**config.mk**
```make
export PLATFORM = asap7
export DESIGN_NAME = uart_packet_rx
export DESIGN_NICKNAME = d
export VERILOG_FILES = /design/src/rtl/uart_pkt_pkg.sv /design/src/rtl/uart_frame_rx.sv /design/src/rtl/uart_packet_rx.sv
export SDC_FILE = /design/constraint.sdc
export NUM_CORES = 1
export LEC_CHECK = 0
export CAP_MARGIN = 15
export CORE_MARGIN = 2
export CORE_UTILIZATION = 36
export CORNER = TC
export CTS_CLUSTER_DIAMETER = 30
export DETAILED_ROUTE_END_ITERATION = 6
export DONT_BUFFER_PORTS = 1
export PLACE_DENSITY = 0.57
export SETUP_SLACK_MARGIN = 20.0
export SYNTH_ARGS = -nofsm -noshare
export SYNTH_HDL_FRONTEND = slang
export SYNTH_HIERARCHICAL = 1
export SYNTH_MINIMUM_KEEP_SIZE = 0
export SYNTH_SLANG_ARGS = --single-unit
```
**constraint.sdc**
```tcl
# times in ps, capacitances in fF
create_clock -name clk -period 570 [get_ports clk]
set_input_delay 114 -clock clk [delete_from_list [all_inputs] [get_ports clk]]
set_output_delay 114 -clock clk [all_outputs]
set_load 0.5 [all_outputs]
```
**src/rtl/uart_pkt_pkg.sv**
```systemverilog
// -----------------------------------------------------------------------------
// uart_pkt_pkg
// Shared definitions for the UART packet receiver: the packet FSM state
// encoding, header opcodes, error codes and a width helper.
// Build option: UART_PKT_CHECKSUM_EN adds the CHECK state used for the
// trailing checksum frame of write packets.
// -----------------------------------------------------------------------------
package uart_pkt_pkg;

    typedef enum logic [1:0] {
        ST_IDLE    = 2'd0,
        ST_PAYLOAD = 2'd1,
`ifdef UART_PKT_CHECKSUM_EN
        ST_CHECK   = 2'd2,
`endif
        ST_HOLD    = 2'd3
    } state_e;

    localparam logic [1:0] OP_WRITE = 2'b11;
    localparam logic [1:0] OP_READ  = 2'b01;

    localparam logic [1:0] ERR_BAD_OPCODE = 2'd0;
    localparam logic [1:0] ERR_TIMEOUT    = 2'd1;
    localparam logic [1:0] ERR_CHECKSUM   = 2'd2;
    localparam logic [1:0] ERR_OVERRUN    = 2'd3;

    // $clog2 that never yields zero, so counters of tiny ranges stay legal
    function automatic int clog2_min1(input int value);
        return (value < 2) ? 1 : $clog2(value);
    endfunction

endpackage

```
**src/rtl/uart_frame_rx.sv**
```systemverilog
// -----------------------------------------------------------------------------
// uart_frame_rx
// Deserialises one UART frame: start bit, DATA_BITS data bits LSB first,
// one stop bit. Each bit is sampled at its centre.
// Ports:
//   clk          in   clock, all state on rising edge
//   rst_n        in   asynchronous active-low reset
//   rx_i         in   serial line, idle high (asynchronous to clk)
//   frame_data_o out  last received frame, stable after frame_done_o
//   frame_done_o out  one-cycle pulse when a frame has been received
// -----------------------------------------------------------------------------
module uart_frame_rx
    import uart_pkt_pkg::*;
#(
    parameter int DATA_BITS    = 12,
    parameter int CLKS_PER_BIT = 868
) (
    input  logic                 clk,
    input  logic                 rst_n,
    input  logic                 rx_i,
    output logic [DATA_BITS-1:0] frame_data_o,
    output logic                 frame_done_o
);

    localparam int CNT_W = clog2_min1(CLKS_PER_BIT);
    localparam int BIT_W = clog2_min1(DATA_BITS);

    localparam logic [CNT_W-1:0] HALF_BIT = CNT_W'(CLKS_PER_BIT / 2 - 1);
    localparam logic [CNT_W-1:0] FULL_BIT = CNT_W'(CLKS_PER_BIT - 1);
    localparam logic [BIT_W-1:0] LAST_BIT = BIT_W'(DATA_BITS - 1);

    localparam logic [1:0] RX_IDLE  = 2'd0;
    localparam logic [1:0] RX_START = 2'd1;
    localparam logic [1:0] RX_DATA  = 2'd2;
    localparam logic [1:0] RX_STOP  = 2'd3;

    logic [1:0]           sync_q;
    logic [1:0]           rx_state_q, rx_state_d;
    logic [CNT_W-1:0]     clk_cnt_q, clk_cnt_d;
    logic [BIT_W-1:0]     bit_idx_q, bit_idx_d;
    logic [DATA_BITS-1:0] shift_q, shift_d;
    logic                 done_q, done_d;
    logic                 rx_s;

    // Two-flop synchroniser; resets to the idle (high) line level
    always_ff @(posedge clk or negedge rst_n) begin
        if (!rst_n) begin
            sync_q <= 2'b11;
        end else begin
            sync_q <= {sync_q[0], rx_i};
        end
    end

    assign rx_s = sync_q[1];

    // Start bit is re-checked at its centre so a glitch does not start a frame;
    // from then on every bit is sampled one full bit period later.
    always_comb begin
        rx_state_d = rx_state_q;
        clk_cnt_d  = clk_cnt_q;
        bit_idx_d  = bit_idx_q;
        shift_d    = shift_q;
        done_d     = 1'b0;
        case (rx_state_q)
            RX_IDLE: begin
                if (!rx_s) begin
                    rx_state_d = RX_START;
                    clk_cnt_d  = '0;
                end
            end
            RX_START: begin
                if (clk_cnt_q == HALF_BIT) begin
                    clk_cnt_d  = '0;
                    bit_idx_d  = '0;
                    rx_state_d = rx_s ? RX_IDLE : RX_DATA;
                end else begin
                    clk_cnt_d = clk_cnt_q + CNT_W'(1);
                end
            end
            RX_DATA: begin
                if (clk_cnt_q == FULL_BIT) begin
                    clk_cnt_d = '0;
                    shift_d   = {rx_s, shift_q[DATA_BITS-1:1]};
                    if (bit_idx_q == LAST_BIT) begin
                        rx_state_d = RX_STOP;
                    end else begin
                        bit_idx_d = bit_idx_q + BIT_W'(1);
                    end
                end else begin
                    clk_cnt_d = clk_cnt_q + CNT_W'(1);
                end
            end
            default: begin
                if (clk_cnt_q == FULL_BIT) begin
                    done_d     = 1'b1;
                    rx_state_d = RX_IDLE;
                end else begin
                    clk_cnt_d = clk_cnt_q + CNT_W'(1);
                end
            end
        endcase
    end

    always_ff @(posedge clk or negedge rst_n) begin
        if (!rst_n) begin
            rx_state_q <= RX_IDLE;
            clk_cnt_q  <= '0;
            bit_idx_q  <= '0;
            shift_q    <= '0;
            done_q     <= 1'b0;
        end else begin
            rx_state_q <= rx_state_d;
            clk_cnt_q  <= clk_cnt_d;
            bit_idx_q  <= bit_idx_d;
            shift_q    <= shift_d;
            done_q     <= done_d;
        end
    end

    assign frame_data_o = shift_q;
    assign frame_done_o = done_q;

endmodule

```
**src/rtl/uart_packet_rx.sv**
```systemverilog
// -----------------------------------------------------------------------------
// uart_packet_rx
// Assembles UART frames into read/write packets. A header frame carries the
// opcode, memory select and address; write packets are followed by
// BYTE_COUNT payload frames. The finished packet is held until accepted.
// Build option: UART_PKT_CHECKSUM_EN -- write packets carry one extra frame
// holding the XOR of all payload bytes, checked before the packet is offered.
// Ports:
//   clk, rst_n    clock and asynchronous active-low reset
//   rx            UART serial input, idle high
//   pkt_valid/pkt_ready  packet handshake
//   pkt_data      payload, first byte in the MSBs (zero for reads)
//   pkt_addr, pkt_mem_type, pkt_rw  header fields (rw=1 for writes)
//   err_valid/err_code   one-cycle error pulse and its code
// -----------------------------------------------------------------------------
module uart_packet_rx
    import uart_pkt_pkg::*;
#(
    parameter int BYTE_COUNT     = 4,
    parameter int DATA_BITS      = 12,
    parameter int ADDR_W         = 9,
    parameter int CLKS_PER_BIT   = 868,
    parameter int TIMEOUT_CYCLES = 200000
) (
    input  logic                    clk,
    input  logic                    rst_n,
    input  logic                    rx,
    output logic                    pkt_valid,
    input  logic                    pkt_ready,
    output logic [8*BYTE_COUNT-1:0] pkt_data,
    output logic [ADDR_W-1:0]       pkt_addr,
    output logic                    pkt_mem_type,
    output logic                    pkt_rw,
    output logic                    err_valid,
    output logic [1:0]              err_code
);

    localparam int CNT_W = clog2_min1(BYTE_COUNT + 1);
    localparam int TMO_W = clog2_min1(TIMEOUT_CYCLES);

    localparam logic [CNT_W-1:0] LAST_BYTE = CNT_W'(BYTE_COUNT - 1);
    localparam logic [TMO_W-1:0] TMO_LAST  = TMO_W'(TIMEOUT_CYCLES - 1);

    logic [DATA_BITS-1:0] frame_data;
    logic                 frame_done;

    state_e                  state_q, state_d;
    logic [CNT_W-1:0]        cnt_q, cnt_d;
    logic [TMO_W-1:0]        tmo_q, tmo_d;
    logic [8*BYTE_COUNT-1:0] data_q, data_d;
    logic [ADDR_W-1:0]       addr_q, addr_d;
    logic                    mem_q, mem_d;
    logic                    rw_q, rw_d;
    logic                    err_valid_q, err_valid_d;
    logic [1:0]              err_code_q, err_code_d;
    logic                    take_header;
`ifdef UART_PKT_CHECKSUM_EN
    logic [7:0]              csum_q, csum_d;
`endif

    uart_frame_rx #(
        .DATA_BITS   (DATA_BITS),
        .CLKS_PER_BIT(CLKS_PER_BIT)
    ) u_frame_rx (
        .clk         (clk),
        .rst_n       (rst_n),
        .rx_i        (rx),
        .frame_data_o(frame_data),
        .frame_done_o(frame_done)
    );

    // Packet FSM. A frame arriving in IDLE, or in HOLD in the very cycle the
    // held packet is accepted, is decoded as a header (take_header).
    always_comb begin
        state_d     = state_q;
        cnt_d       = cnt_q;
        tmo_d       = tmo_q;
        data_d      = data_q;
        addr_d      = addr_q;
        mem_d       = mem_q;
        rw_d        = rw_q;
        err_valid_d = 1'b0;
        err_code_d  = err_code_q;
        take_header = 1'b0;
`ifdef UART_PKT_CHECKSUM_EN
        csum_d      = csum_q;
`endif
        case (state_q)
            ST_IDLE: begin
                take_header = frame_done;
            end
            ST_PAYLOAD: begin
                if (frame_done) begin
                    tmo_d = '0;
                    for (int i = 0; i < BYTE_COUNT; i++) begin
                        if (cnt_q == CNT_W'(BYTE_COUNT - 1 - i)) begin
                            data_d[i*8 +: 8] = frame_data[7:0];
                        end
                    end
`ifdef UART_PKT_CHECKSUM_EN
                    csum_d = csum_q ^ frame_data[7:0];
`endif
                    if (cnt_q == LAST_BYTE) begin
`ifdef UART_PKT_CHECKSUM_EN
                        state_d = ST_CHECK;
`else
                        state_d = ST_HOLD;
`endif
                    end
                    // Stops at BYTE_COUNT because the FSM leaves PAYLOAD there
                    cnt_d = cnt_q + CNT_W'(1);
                end else if (tmo_q == TMO_LAST) begin
                    err_valid_d = 1'b1;
                    err_code_d  = ERR_TIMEOUT;
                    state_d     = ST_IDLE;
                end else begin
                    tmo_d = tmo_q + TMO_W'(1);
                end
            end
`ifdef UART_PKT_CHECKSUM_EN
            ST_CHECK: begin
                if (frame_done) begin
                    tmo_d = '0;
                    if (frame_data[7:0] == csum_q) begin
                        state_d = ST_HOLD;
                    end else begin
                        err_valid_d = 1'b1;
                        err_code_d  = ERR_CHECKSUM;
                        state_d     = ST_IDLE;
                    end
                end else if (tmo_q == TMO_LAST) begin
                    err_valid_d = 1'b1;
                    err_code_d  = ERR_TIMEOUT;
                    state_d     = ST_IDLE;
                end else begin
                    tmo_d = tmo_q + TMO_W'(1);
                end
            end
`endif
            ST_HOLD: begin
                if (pkt_ready) begin
                    state_d     = ST_IDLE;
                    take_header = frame_done;
                end else if (frame_done) begin
                    // Frame is dropped; the held packet must not change
                    err_valid_d = 1'b1;
                    err_code_d  = ERR_OVERRUN;
                end
            end
            default: begin
                state_d = ST_IDLE;
            end
        endcase

        if (take_header) begin
            case (frame_data[DATA_BITS-1 -: 2])
                OP_WRITE: begin
                    addr_d  = frame_data[ADDR_W-1:0];
                    mem_d   = frame_data[ADDR_W];
                    rw_d    = 1'b1;
                    data_d  = '0;
                    cnt_d   = '0;
                    tmo_d   = '0;
`ifdef UART_PKT_CHECKSUM_EN
                    csum_d  = '0;
`endif
                    state_d = ST_PAYLOAD;
                end
                OP_READ: begin
                    addr_d  = frame_data[ADDR_W-1:0];
                    mem_d   = frame_data[ADDR_W];
                    rw_d    = 1'b0;
                    data_d  = '0;
                    state_d = ST_HOLD;
                end
                default: begin
                    err_valid_d = 1'b1;
                    err_code_d  = ERR_BAD_OPCODE;
                    state_d     = ST_IDLE;
                end
            endcase
        end
    end

    always_ff @(posedge clk or negedge rst_n) begin
        if (!rst_n) begin
            state_q     <= ST_IDLE;
            cnt_q       <= '0;
            tmo_q       <= '0;
            data_q      <= '0;
            addr_q      <= '0;
            mem_q       <= 1'b0;
            rw_q        <= 1'b0;
            err_valid_q <= 1'b0;
            err_code_q  <= '0;
`ifdef UART_PKT_CHECKSUM_EN
            csum_q      <= '0;
`endif
        end else begin
            state_q     <= state_d;
            cnt_q       <= cnt_d;
            tmo_q       <= tmo_d;
            data_q      <= data_d;
            addr_q      <= addr_d;
            mem_q       <= mem_d;
            rw_q        <= rw_d;
            err_valid_q <= err_valid_d;
            err_code_q  <= err_code_d;
`ifdef UART_PKT_CHECKSUM_EN
            csum_q      <= csum_d;
`endif
        end
    end

    assign pkt_valid    = (state_q == ST_HOLD);
    assign pkt_data     = data_q;
    assign pkt_addr     = addr_q;
    assign pkt_mem_type = mem_q;
    assign pkt_rw       = rw_q;
    assign err_valid    = err_valid_q;
    assign err_code     = err_code_q;

endmodule

```
==> impl_table.tex, run 1 <==
\begin{tabular}{lr}
\hline
Metric & Value \\
\hline
\multicolumn{2}{l}{\textbf{Setup path}} \\
\quad Critical path cell sequence & AND3x1 -> AO21x1 -> NAND2x1 -> BUFx3 -> OA211x2 \\
\quad Top fanout value on the critical path & 43 \\
\quad Required time of the critical path & 633 ps \\
\quad Slack of the worst reg-to-reg path & 226 ps \\
\quad Crit path launch type & flop \\
\quad Crit Path Class & reg2reg \\
\quad Critical Path End Type & flop \\
\quad Arrival time reported for the critical path endpoint & between 400 and 500 ps \\
\quad Critical path launch point & state\_q[1] \\
\quad FF-to-FF Start & state\_q[1] \\
\quad Slowest CP cell & DFFASRHQNx1\_ASAP7\_75t\_R \\
\quad Worst Setup EP & pkt\_data[19] \\
\quad Cell depth of the worst flop-to-flop path & 5 \\
\quad Capture instance of the worst register-to-register path & pkt\_data[19] \\
\quad Delay of the slowest cell on the worst path & 95 ps \\
\multicolumn{2}{l}{\textbf{Layout}} \\
\quad Final design area excluding fillers & about 85 um\^{}2 \\
\quad Share of final-layout standard cells stronger than drive strength 1 & 21.96\% \\
\quad Post-Layout Cell Count & 730 \\
\quad Inserted Diodes & 0 \\
\quad Highest-count cells in the layout ignoring fill and taps & 100 x DFFASRHQNx1\_ASAP7\_75t\_R, 100 x TIEHIx1\_ASAP7\_75t\_R, 90 x INVx1\_ASAP7\_75t\_R, 61 x NAND2x1\_ASAP7\_75t\_R, 41 x OA211x2\_ASAP7\_75t\_R \\
\quad Growth of design area from synthesis to finish & 8.422\% \\
\quad Final core utilization & 40.42\% \\
\quad Sequential cell area & 37.91 um\^{}2 \\
\quad Nets & 624 \\
\quad Number of filler cells placed in the layout & 1026 \\
\quad Total area of multi-input combinational cells & 33.53 um\^{}2 \\
\multicolumn{2}{l}{\textbf{Clocking}} \\
\quad Max clock buf depth & 2 \\
\quad Clk sink count & 100 \\
\quad \# hold bufs at CTS & 0 \\
\quad Resized Gates After CTS & 0 \\
\quad Setup Buffers After CTS & 0 \\
\quad Clk slew on worst S/H paths & approximately 32 ps \\
\quad Clock tree from TritonCTS & done \\
\quad Inserted Clock Buffers & 9 \\
\quad Buffer type at the clock tree root & BUFx4\_ASAP7\_75t\_R \\
\quad H-Tree Depth & 3 \\
\quad Latest clock arrival within the worst-skew pair & roughly 68 ps \\
\multicolumn{2}{l}{\textbf{Power}} \\
\quad Largest vdd supply drop & 0.001047 V \\
\quad Overall power consumption & roughly 230 uW \\
\quad Clock share of power & around 47\% \\
\quad Power per Cell Area & 2770 nW/um\^{}2 \\
\quad Switching component of the power & approximately 80 uW \\
\quad Share of power burned in registers & between 50\% and 60\% \\
\quad Fraction of power spent switching nets & between 30 and 40\% \\
\quad Comb power frac & under 10\% \\
\quad Internal Pwr Total & approximately 150 uW \\
\quad Leakage & 0.06231 uW \\
\multicolumn{2}{l}{\textbf{Timing}} \\
\quad Period minus WS final & 343.6 ps \\
\quad Final sum of negative setup slack & 0 ps \\
\quad Crit share post-route & 60.28\% \\
\quad Maximum clock frequency & approximately 2.9 GHz \\
\quad Worst slew slack as a fraction of its limit & 36.57\% \\
\quad Final hold viol count & 0 \\
\quad Final Max Tran Viols & 0 \\
\quad Measured slew at the worst slew-check pin & around 200 ps \\
\quad Setup repair after global routing missed its margin & false \\
\quad Post-route clock skew & between 5 and 6 ps \\
\quad Final setup violating endpoints & 0 \\
\multicolumn{2}{l}{\textbf{GRT}} \\
\quad Maximum number of pins on one net before global-route repair & 101 \\
\quad Total routing usage reported by global routing & 5.273\% \\
\quad Aggregate global routing overflow & 0 \\
\quad Number of global-route vias before repair & 4522 \\
\quad Global-route wire length before repair & roughly 2400 um \\
\multicolumn{2}{l}{\textbf{Place}} \\
\quad Cell Area, Placed & 82.93 um\^{}2 \\
\quad Buffers added on ports & 0 \\
\quad Detail Placement HPWL & 1061 um \\
\quad Total instance count after detailed placement & 715 \\
\quad GPL Wtd Cong & 0.5330 \\
\multicolumn{2}{l}{\textbf{Worst hold path}} \\
\quad Worst hold path class & in2async \\
\multicolumn{2}{l}{\textbf{Synthesis}} \\
\quad Mapped Avg Cell Area & 0.1446 um\^{}2 \\
\quad Most used DFF post-synth & DFFASRHQNx1\_ASAP7\_75t\_R \\
\quad Warning count from the yosys run & 33 \\
\quad Register bit total from synthesis & 100 \\
\quad Number of library cell types mapped by synthesis & 35 \\
\quad Count of mapped cells out of synthesis & 540 \\
\quad Async set-or-reset flop fraction in the synthesized netlist & 100.0\% \\
\quad Combined area of all synthesized cells & between 70 and 80 um\^{}2 \\
\quad Post-synthesis sequential area ratio & about half \\
\multicolumn{2}{l}{\textbf{Floorplanning}} \\
\quad Number of I/O pins & 51 \\
\quad Chip width & 18.73 um \\
\quad Initial core utilization & 37.28\% \\
\quad Vertical die dimension & 18.73 um \\
\quad Std cell rows & 53 \\
\quad DIE AREA & around 350 um\^{}2 \\
\quad Core box area & 209.4 um\^{}2 \\
\multicolumn{2}{l}{\textbf{Drt}} \\
\quad Number of detailed-route iterations in the first pass & 4 \\
\quad Detailed router's first-iteration violation count & 156 \\
\quad Count of unresolved DRC violations after routing & 0 \\
\quad Via count & $\sim$5100 \\
\quad Wire length per cell after detailed routing & between 2 and 2.5 um \\
\quad Via count normalized by instance count & 6.990 \\
\quad Final antenna-violating net count & 0 \\
\quad Routed WL & 1540 um \\
\multicolumn{2}{l}{\textbf{Run}} \\
\quad Max-cap check violation count & 0 \\
\multicolumn{2}{l}{\textbf{Status}} \\
\quad Run status & completed \\
\hline
\end{tabular}
[area by class of cell]
cell class / count / area share, %
Tie cell: 100 / 5.167
Sequential cell: 100 / 44.78
Tap cell: 106 / 3.651
Multi-Input combinational cell: 318 / 39.61
Clock inverter: 6 / 0.9473
Inverter: 90 / 4.650
Clock buffer: 9 / 1.085
Timing Repair Buffer: 1 / 0.1033
[worst min-delay path by stage]
stage | start | to | slack (ps) | cells after the start
floorplan | u_frame_rx/sync_q[0] | u_frame_rx/sync_q[1] | 47 | 1
global placement | u_frame_rx/sync_q[0] | u_frame_rx/sync_q[1] | 47 | 1
detailed placement | u_frame_rx/sync_q[0] | u_frame_rx/sync_q[1] | 47 | 1
CTS | rst_n | pkt_data[29] | 18 | 0
global route | rst_n | pkt_data[29] | 15 | 0
finish | rst_n | pkt_data[29] | 18 | 0
[cell usage after synthesis, types with 8 or more instances]
library cell	instances	share of area (%)
AND2x2_ASAP7_75t_R	14	1.6
AND3x1_ASAP7_75t_R	25	2.8
AO21x1_ASAP7_75t_R	22	2.5
AO31x2_ASAP7_75t_R	8	2.4
BUFx2_ASAP7_75t_R	17	1.6
BUFx3_ASAP7_75t_R	8	0.90
DFFASRHQNx1_ASAP7_75t_R	100	49
INVx1_ASAP7_75t_R	90	5.0
NAND2x1_ASAP7_75t_R	61	6.8
NOR2x1_ASAP7_75t_R	8	0.90
OA211x2_ASAP7_75t_R	41	6.1
OA21x2_ASAP7_75t_R	24	3.1
OAI21x1_ASAP7_75t_R	8	1.2
OR2x2_ASAP7_75t_R	9	1.0
OR3x1_ASAP7_75t_R	26	2.9
OR4x1_ASAP7_75t_R	25	3.3
XOR2x2_ASAP7_75t_R	8	1.6
[critical path: cells and delay by family (launching register included)]
| family | cells | cell delay, ps |
|---|---|---|
| compound gates | 2 | 123 |
| flops | 1 | 95 |
| simple gates | 2 | 61 |
| buf+inv | 1 | 49 |
[sequential cells by signal, indices dropped and copies added, names as in the netlist]
signal,flops
u_frame_rx/bit_idx_q,4
state_q,2
u_frame_rx/frame_data_o,12
u_frame_rx/sync_q,2
err_valid,1
u_frame_rx/clk_cnt_q,10
pkt_data,32
u_frame_rx/frame_done_o,1
err_code,2
pkt_mem_type,1
cnt_q,3
pkt_addr,9
pkt_rw,1
tmo_q,18
u_frame_rx/rx_state_q,2
[metrics by stage]
stage | worst slack, ps | hold WS (ps)
after floorplan | 261.3 | 46.63
after global placement | 229.1 | 47.38
after detailed placement | 226.2 | 47.46
after CTS | 230.6 | 18.21
after global routing | 212.9 | 15.19
final | 226.4 | 18.19
[cell families after synthesis]
kind of cell	synth area share [%]
AO/OA/AOI/OAI	17.27
AND/OR/NAND/NOR	23.83
other	0.1120
buffers and inverters	8.385
flip-flops	48.55
XOR/XNOR	1.849
[power by group through the flow]
stage	registers (uW)	logic, uW	clock network (uW)
5_1_grt	119	5.70	119
6_report	119	5.16	110
3_3_place_gp	124	4.93	0
4_1_cts	119	4.94	113
3_5_place_dp	124	4.94	0
2_1_floorplan	124	4.91	0
[per-layer routing]
layer	routed length [um]	vias to the layer above	global-route usage [%]
M5	31	0	1.212
M4	128	27	1.886
M2	662	2925	13.23
M6	0	0	0
M3	717	263	9.581
M7	0	-	0
M1	-	1888	-
Power figures use the tool's default switching activity.
==> run 2: changes to the inputs <==
--- a/config.mk
+++ b/config.mk
@@ -5,6 +5,7 @@
 export SDC_FILE = /design/constraint.sdc
 export NUM_CORES = 1
 export LEC_CHECK = 0
+export ABC_AREA = 1
 export CAP_MARGIN = 15
 export CORE_MARGIN = 2
 export CORE_UTILIZATION = 36
@@ -12,7 +13,7 @@
 export CTS_CLUSTER_DIAMETER = 30
 export DETAILED_ROUTE_END_ITERATION = 6
 export DONT_BUFFER_PORTS = 1
-export PLACE_DENSITY = 0.57
+export PLACE_DENSITY = 0.58
 export SETUP_SLACK_MARGIN = 20.0
 export SYNTH_ARGS = -nofsm -noshare
 export SYNTH_HDL_FRONTEND = slang
==> constraint.sdc (replaced) <==
# times in ps, capacitances in fF
create_clock -name clk -period 280 [get_ports clk]
set_input_delay 56 -clock clk [delete_from_list [all_inputs] [get_ports clk]]
set_output_delay 56 -clock clk [all_outputs]
set_load 0.5 [all_outputs]
==> run 2 against run 1 <==
The run now ends with negative hold slack unresolved. Global-route usage up 0.17 points. Clock skew fell by 0.21 ps. Worst setup slack got worse by 220 ps. Largest cell class is now multi-input gates. Synthesized area grew 3.5%. Utilization is 5.7 points higher. Maximum frequency grew 24%. Final cell count grew 20%.
==> impl_table.tex, run 2 <==
\begin{tabular}{lr}
\hline
Metric & Value \\
\hline
\multicolumn{2}{l}{\textbf{Timing}} \\
\quad Measured slew at the worst slew-check pin & approximately 160 ps \\
\quad Final setup slack of the worst path & between 2 and 2.5 ps \\
\quad Worst slew slack as a fraction of its limit & 50.86\% \\
\quad Final hold viol count & 1 \\
\quad Final Max Tran Viols & 0 \\
\quad Final setup violating endpoints & 0 \\
\quad Maximum clock frequency & 3.599 GHz \\
\quad Period minus WS final & 277.9 ps \\
\quad Crit share post-route & 99.25\% \\
\quad Final sum of negative setup slack & 0 ps \\
\quad Setup repair after global routing missed its margin & true \\
\quad Final worst hold slack & -0.5717 ps \\
\quad Post-route clock skew & 4.984 ps \\
\multicolumn{2}{l}{\textbf{Setup path}} \\
\quad Cell depth of the worst flop-to-flop path & 9 \\
\quad Capture instance of the worst register-to-register path & pkt\_data[19] \\
\quad Required time of the critical path & 329 ps \\
\quad Crit Path Class & reg2reg \\
\quad Critical Path End Type & flop \\
\quad FF-to-FF Start & state\_q[0] \\
\quad Slack of the worst reg-to-reg path & 2 ps \\
\quad Critical path launch point & state\_q[0] \\
\quad Arrival time reported for the critical path endpoint & 327 ps \\
\quad Crit path launch type & flop \\
\quad Worst Setup EP & pkt\_data[19] \\
\quad Top fanout value on the critical path & 6 \\
\multicolumn{2}{l}{\textbf{Floorplanning}} \\
\quad Chip width & 18.98 um \\
\quad Std cell rows & 54 \\
\quad Number of I/O pins & 51 \\
\quad Vertical die dimension & between 15 and 20 um \\
\quad Core box area & 217.3 um\^{}2 \\
\quad DIE AREA & 360.2 um\^{}2 \\
\quad Initial core utilization & between 30\% and 40\% \\
\multicolumn{2}{l}{\textbf{Drt}} \\
\quad Wire length per cell after detailed routing & 1.849 um \\
\quad Detailed router's first-iteration violation count & 109 \\
\quad Routed WL & 1622 um \\
\quad Via count normalized by instance count & between 6 and 7 \\
\quad Count of unresolved DRC violations after routing & 0 \\
\quad Via count & 5474 \\
\quad Final antenna-violating net count & 0 \\
\quad Number of detailed-route iterations in the first pass & 3 \\
\multicolumn{2}{l}{\textbf{Synthesis}} \\
\quad Mapped Avg Cell Area & between 0.1 and 0.15 um\^{}2 \\
\quad Most area-consuming cells after synthesis & DFFASRHQNx1\_ASAP7\_75t\_R 47\%, NOR2x1\_ASAP7\_75t\_R 7.7\%, INVx1\_ASAP7\_75t\_R 5.7\% \\
\quad Register bit total from synthesis & 100 \\
\quad Number of library cell types mapped by synthesis & 36 \\
\quad Count of mapped cells out of synthesis & 580 \\
\quad Post-synthesis sequential area ratio & 46.92\% \\
\quad Async set-or-reset flop fraction in the synthesized netlist & 100.0\% \\
\quad Synth area leader & DFFASRHQNx1\_ASAP7\_75t\_R \\
\quad Share of the synthesized area in the top cell type & roughly 47\% \\
\quad Combined area of all synthesized cells & approximately 81 um\^{}2 \\
\quad Count leader, synth & INVx1\_ASAP7\_75t\_R \\
\quad Warning count from the yosys run & 33 \\
\quad Most used DFF post-synth & DFFASRHQNx1\_ASAP7\_75t\_R \\
\quad Commonest cells post-synth & 106 x INVx1\_ASAP7\_75t\_R, 100 x DFFASRHQNx1\_ASAP7\_75t\_R, 71 x NOR2x1\_ASAP7\_75t\_R \\
\multicolumn{2}{l}{\textbf{Clocking}} \\
\quad Inserted Clock Buffers & 9 \\
\quad Buffer type at the clock tree root & BUFx4\_ASAP7\_75t\_R \\
\quad Clk sink count & 100 \\
\quad H-Tree Depth & 3 \\
\quad Clock tree from TritonCTS & done \\
\quad Clk slew on worst S/H paths & 31 ps \\
\quad Max clock buf depth & 2 \\
\quad Latest clock arrival within the worst-skew pair & approximately 68 ps \\
\multicolumn{2}{l}{\textbf{Layout}} \\
\quad Max reg flops & 32 \\
\quad Share of final-layout standard cells stronger than drive strength 1 & 30.17\% \\
\quad Post-Layout Cell Count & roughly 880 \\
\quad Highest-count cells in the layout ignoring fill and taps & 100 x INVx1\_ASAP7\_75t\_R, 100 x DFFASRHQNx1\_ASAP7\_75t\_R, 100 x TIEHIx1\_ASAP7\_75t\_R, 64 x BUFx3\_ASAP7\_75t\_R, 57 x NOR2x1\_ASAP7\_75t\_R \\
\quad Inserted Diodes & 0 \\
\quad Growth of design area from synthesis to finish & 23.95\% \\
\quad Nets & 768 \\
\quad Number of filler cells placed in the layout & 1134 \\
\multicolumn{2}{l}{\textbf{Place}} \\
\quad Post-placement worst setup slack & -2.532 ps \\
\quad Total instance count after detailed placement & just over 800 \\
\quad Detail Placement HPWL & 1153 um \\
\quad Buffers added on ports & 0 \\
\quad GPL Wtd Cong & roughly 0.54 \\
\multicolumn{2}{l}{\textbf{Status}} \\
\quad Run status & finished, violations left \\
\quad Violations in the final reports & negative hold slack \\
\multicolumn{2}{l}{\textbf{Power}} \\
\quad Largest vdd supply drop & 0.002585 V \\
\quad Power per Cell Area & 5197 nW/um\^{}2 \\
\quad Leakage & 0.09340 uW \\
\quad Overall power consumption & 520.4 uW \\
\multicolumn{2}{l}{\textbf{Run}} \\
\quad Max-cap check violation count & 0 \\
\multicolumn{2}{l}{\textbf{GRT}} \\
\quad Aggregate global routing overflow & 0 \\
\quad Global-route wire length before repair & 2579 um \\
\quad Total routing usage reported by global routing & approximately 5.4\% \\
\quad Maximum number of pins on one net before global-route repair & 101 \\
\quad Number of global-route vias before repair & between 5000 and 6000 \\
\multicolumn{2}{l}{\textbf{Worst hold path}} \\
\quad Worst hold path class & in2async \\
\hline
\end{tabular}
-- run 2: cell count changes after synthesis, moves of 8 or more --
| cell | change |
|---|---|
| NOR2x1_ASAP7_75t_R | +63 |
| OA211x2_ASAP7_75t_R | -25 |
| OR4x1_ASAP7_75t_R | -23 |
| OAI21x1_ASAP7_75t_R | +18 |
| INVx1_ASAP7_75t_R | +16 |
| AOI21x1_ASAP7_75t_R | +12 |
| NAND2x1_ASAP7_75t_R | -11 |
| OR3x1_ASAP7_75t_R | -10 |
| AO21x1_ASAP7_75t_R | +8 |
| AO31x2_ASAP7_75t_R | -8 |
-- run 2: final cells by class --
cell class	instances	area, um^2	share of cell area [%]
multi-input cells	348	38.07	38.02
flip-flops and latches	100	37.91	37.86
repair buffers	88	9.171	9.158
inverters	114	5.307	5.300
tie cells	100	4.374	4.368
well taps	108	3.149	3.145
clock buffers	9	0.9185	0.9173
clock inverters	7	0.9185	0.9173
repair inverters	3	0.3208	0.3203
-- run 2: cell families after synthesis --
| logic type | synth area share [%] |
|---|---|
| other | 0.1083 |
| buffers and inverters | 8.248 |
| AO/OA/AOI/OAI | 16.98 |
| XOR/XNOR | 2.003 |
| AND/OR/NAND/NOR | 25.74 |
| flip-flops | 46.92 |
-- run 2: worst min-delay path by stage --
stage | start | to | slack (ps) | cells past startpoint
after floorplan | rst_n | u_frame_rx/sync_q[0] | 29 | 0
after global placement | rst_n | u_frame_rx/frame_data_o[9] | 40 | 0
after detailed placement | rst_n | u_frame_rx/frame_data_o[9] | 39 | 0
after CTS | pkt_ready | state_q[1] | 0.09 | 3
after global routing | rst_n | pkt_data[23] | 0.8 | 1
final | rst_n | pkt_data[22] | -0.6 | 1
-- run 2: critical path: stages (launching register included) --
cell and delay (ps):
DFFASRHQNx1_ASAP7_75t_R 78, BUFx3_ASAP7_75t_R 30, NOR2x2_ASAP7_75t_R 15, NAND2x2_ASAP7_75t_R 24, NOR2x2_ASAP7_75t_R 17, AND2x4_ASAP7_75t_R 24
NAND2x2_ASAP7_75t_R 13, BUFx3_ASAP7_75t_R 25, NOR2x1_ASAP7_75t_R 13, AOI211x1_ASAP7_75t_R 18
-- run 2: per-stage QoR --
step           utilization, %  area (um^2)
3_3_place_gp            42.28        91.88
3_5_place_dp            42.28        91.88
2_1_floorplan               -        85.76
5_1_grt                 46.08        100.1
4_1_cts                 44.55        96.80
6_report                46.08        100.1
-- run 2: what timing repair did --
action	in CTS	in global routing
setup buffers	14	12
setup endpoints to repair	75	76
hold buffers	4	1
endpoints found under the hold margin	101	1
pin swaps	10	24
gates cloned	7	3
-- run 2: layer usage --
layer  share of wire, %  wire [um]  vias up  GRT usage (%)
M7                    0          0        -              0
M6                    0          0        0              0
M5                  2.3         37        0          1.201
M4                  7.2        117       45          1.706
M3                   50        814      248          11.00
M2                   40        653     3089          12.59
M1                    -          -     2092              -
-- run 2: power by group --
group	internal [uW]	switching, uW	leakage [uW]	total, uW
registers	268	0.289	0.0161	268
clock network	74.4	158	0.00196	232
logic	1.58	18.4	0.0753	20.0
total	344	177	0.0934	520
==> run 3: changes to the inputs <==
--- a/config.mk
+++ b/config.mk
@@ -13,7 +13,6 @@
 export CTS_CLUSTER_DIAMETER = 30
 export DETAILED_ROUTE_END_ITERATION = 6
 export DONT_BUFFER_PORTS = 1
-export PLACE_DENSITY = 0.58
 export SETUP_SLACK_MARGIN = 20.0
 export SYNTH_ARGS = -nofsm -noshare
 export SYNTH_HDL_FRONTEND = slang
==> run 3 against run 2 <==
The run now ends clean. Register-to-register slack improved by 9.5 ps. Clock power increased by 9.1%. Die area unchanged. Final cell count decreased by 0.68%. Total power increased by 4.0%. Utilization decreased by 0.27 points. Critical endpoint is now pkt_data[9].
==> impl_table.tex, run 3 (synthesized netlist as in run 2, its figures left out) <==
\begin{tabular}{lr}
\hline
Metric & Value \\
\hline
\multicolumn{2}{l}{\textbf{Setup path}} \\
\quad Crit path launch type & flop \\
\quad Buf/Inv on CP & 4 \\
\quad Slowest CP cell & DFFASRHQNx1\_ASAP7\_75t\_R \\
\quad Kind of cell adding the most delay to the critical path & buffers and inverters \\
\quad Crit Path Class & reg2reg \\
\quad Critical path cell sequence & BUFx3 -> INVx3 -> NOR2x2 -> NAND2x2 -> BUFx6f -> OR3x1 -> BUFx3 -> NAND2x1 -> OA211x2 \\
\quad Critical Path End Type & flop \\
\quad Top cell by count, worst path & BUFx3\_ASAP7\_75t\_R \\
\quad Delay of the slowest cell on the worst path & 65 ps \\
\quad Top fanout value on the critical path & 6 \\
\quad Arrival time reported for the critical path endpoint & 323 ps \\
\quad Required time of the critical path & between 300 and 400 ps \\
\multicolumn{2}{l}{\textbf{GRT}} \\
\quad Aggregate global routing overflow & 0 \\
\quad GR Layer Usage M3 & 10.96\% \\
\quad Maximum number of pins on one net before global-route repair & $\sim$100 \\
\quad Total routing usage reported by global routing & 5.287\% \\
\quad Layer with the highest usage & M2 \\
\quad Global routing M2 resource utilization & between 10\% and 20\% \\
\quad M4 Track Usage GR & 1.373\% \\
\quad Number of global-route vias before repair & 5048 \\
\quad Global-route wire length before repair & 2522 um \\
\multicolumn{2}{l}{\textbf{Drt}} \\
\quad Wire length per cell after detailed routing & 1.832 um \\
\quad Via count & 5427 \\
\quad Final antenna-violating net count & 0 \\
\quad Routed WL & roughly 1600 um \\
\quad Via count normalized by instance count & between 6 and 7 \\
\quad Count of unresolved DRC violations after routing & 0 \\
\quad Number of detailed-route iterations in the first pass & 3 \\
\quad Detailed router's first-iteration violation count & 140 \\
\multicolumn{2}{l}{\textbf{Place}} \\
\quad GPL Wtd Cong & between 0.5 and 0.6 \\
\quad Buffers added on ports & 0 \\
\quad Cell Area, Placed & 91.21 um\^{}2 \\
\quad Detail Placement HPWL & 1127 um \\
\multicolumn{2}{l}{\textbf{Power}} \\
\quad Largest vdd supply drop & around 0.0022 V \\
\quad Fraction of power spent switching nets & 35.62\% \\
\quad Comb power frac & 3.7\% \\
\quad Clock share of power & 46.8\% \\
\quad Switching component of the power & 192.8 uW \\
\quad Leakage & 0.09232 uW \\
\quad Share of power burned in registers & between 40\% and 50\% \\
\quad Overall power consumption & 541.2 uW \\
\quad Internal Pwr Total & 348.4 uW \\
\quad Power per Cell Area & between 5000 and 6000 nW/um\^{}2 \\
\multicolumn{2}{l}{\textbf{Timing}} \\
\quad Final Max Tran Viols & 0 \\
\quad Worst slew slack as a fraction of its limit & around 28\% \\
\quad Measured slew at the worst slew-check pin & 229.0 ps \\
\quad Post-route clock skew & roughly 6.6 ps \\
\quad Crit share post-route & between 90\% and 100\% \\
\quad Final setup violating endpoints & 0 \\
\quad Final worst hold slack & 6.198 ps \\
\quad Setup repair after global routing missed its margin & true \\
\quad Period minus WS final & 268.4 ps \\
\quad Maximum clock frequency & 3.726 GHz \\
\quad Final hold viol count & 0 \\
\multicolumn{2}{l}{\textbf{Clocking}} \\
\quad Buffer type at the clock tree root & BUFx4\_ASAP7\_75t\_R \\
\quad Clk slew on worst S/H paths & about 34 ps \\
\quad Max clock buf depth & 2 \\
\quad Inserted Clock Buffers & 9 \\
\quad H-Tree Depth & 3 \\
\quad Clock tree from TritonCTS & done \\
\quad Latest clock arrival within the worst-skew pair & 70 ps \\
\quad Clk sink count & 100 \\
\multicolumn{2}{l}{\textbf{Layout}} \\
\quad Final design area excluding fillers & about 100 um\^{}2 \\
\quad Highest-count cells in the layout ignoring fill and taps & 100 x INVx1\_ASAP7\_75t\_R, 100 x DFFASRHQNx1\_ASAP7\_75t\_R, 100 x TIEHIx1\_ASAP7\_75t\_R, 62 x NOR2x1\_ASAP7\_75t\_R, 58 x BUFx3\_ASAP7\_75t\_R \\
\quad Nets & roughly 760 \\
\quad Share of final-layout standard cells stronger than drive strength 1 & between 20 and 30\% \\
\quad Growth of design area from synthesis to finish & 23.23\% \\
\quad Max reg flops & 32 \\
\quad Inserted Diodes & 0 \\
\multicolumn{2}{l}{\textbf{Floorplanning}} \\
\quad Std cell rows & 54 \\
\quad Core box area & 217.3 um\^{}2 \\
\quad Vertical die dimension & between 15 and 20 um \\
\quad Chip width & about 19 um \\
\quad DIE AREA & roughly 360 um\^{}2 \\
\quad Initial core utilization & $\sim$37\% \\
\quad Number of I/O pins & 51 \\
\multicolumn{2}{l}{\textbf{Worst hold path}} \\
\quad Worst hold path class & in2async \\
\multicolumn{2}{l}{\textbf{Run}} \\
\quad Max-cap check violation count & 0 \\
\multicolumn{2}{l}{\textbf{Status}} \\
\quad Run status & completed \\
\hline
\end{tabular}
[run 3: power by group through the flow]
stage          combinational (uW)  clock (uW)  sequential, uW
6_report                     20.2         253             268
5_1_grt                      22.3         269             268
4_1_cts                      19.7         256             268
3_5_place_dp                 9.90           0             278
3_3_place_gp                 9.89           0             278
2_1_floorplan                9.87           0             278
[run 3: routing by layer]
metal	vias to the layer above	share of wire, %	wire [um]
M1	2084	-	-
M2	3075	38	608
M6	0	0	0
M5	0	1.9	30
M7	-	0	0
M4	44	7.5	120
M3	224	52	836
[run 3: stage by stage]
step           util [%]  setup TNS, ps  std cells  setup slack [ps]
2_1_floorplan         -         -43.75        678            -12.87
3_3_place_gp      41.98         -15.95        813            -2.135
3_5_place_dp      41.98         -94.74        813            -7.741
4_1_cts           44.42              0        855             13.38
5_1_grt           45.81              0        871             1.874
6_report          45.81              0        871             11.62
[run 3: path summary, 6_finish.rpt]
path / from / endpoint / slack, ps / cells after the start
max in group asynchronous: rst_n / tmo_q[8] / 193 / 2
hold / removal: rst_n / u_frame_rx/clk_cnt_q[7] / 6 / 2
setup reg to reg: state_q[1] / pkt_data[9] / 12 / 9
min in group clk: rx / u_frame_rx/sync_q[0] / 17 / 3
setup / recovery: state_q[1] / pkt_data[9] / 12 / 9
hold reg to reg: u_frame_rx/sync_q[0] / u_frame_rx/sync_q[1] / 45 / 1
[run 3: area by class of cell]
cell class	instances	area (um^2)
Clock buffer	9	0.9185
Clock inverter	7	1.108
Fill cell	1082	117.7
Inverter	114	5.365
Multi-Input combinational cell	349	37.89
Sequential cell	100	37.91
Tap cell	108	3.149
Tie cell	100	4.374
Timing Repair Buffer	82	8.588
Timing Repair inverter	2	0.2479
[run 3: what timing repair did]
item	4_1_cts	5_1_grt
hold endpoints to repair	102	14
hold buffers	5	1
cloned	2	4
pin swaps	15	30
setup buffers	19	11
endpoints found under the setup margin	74	77
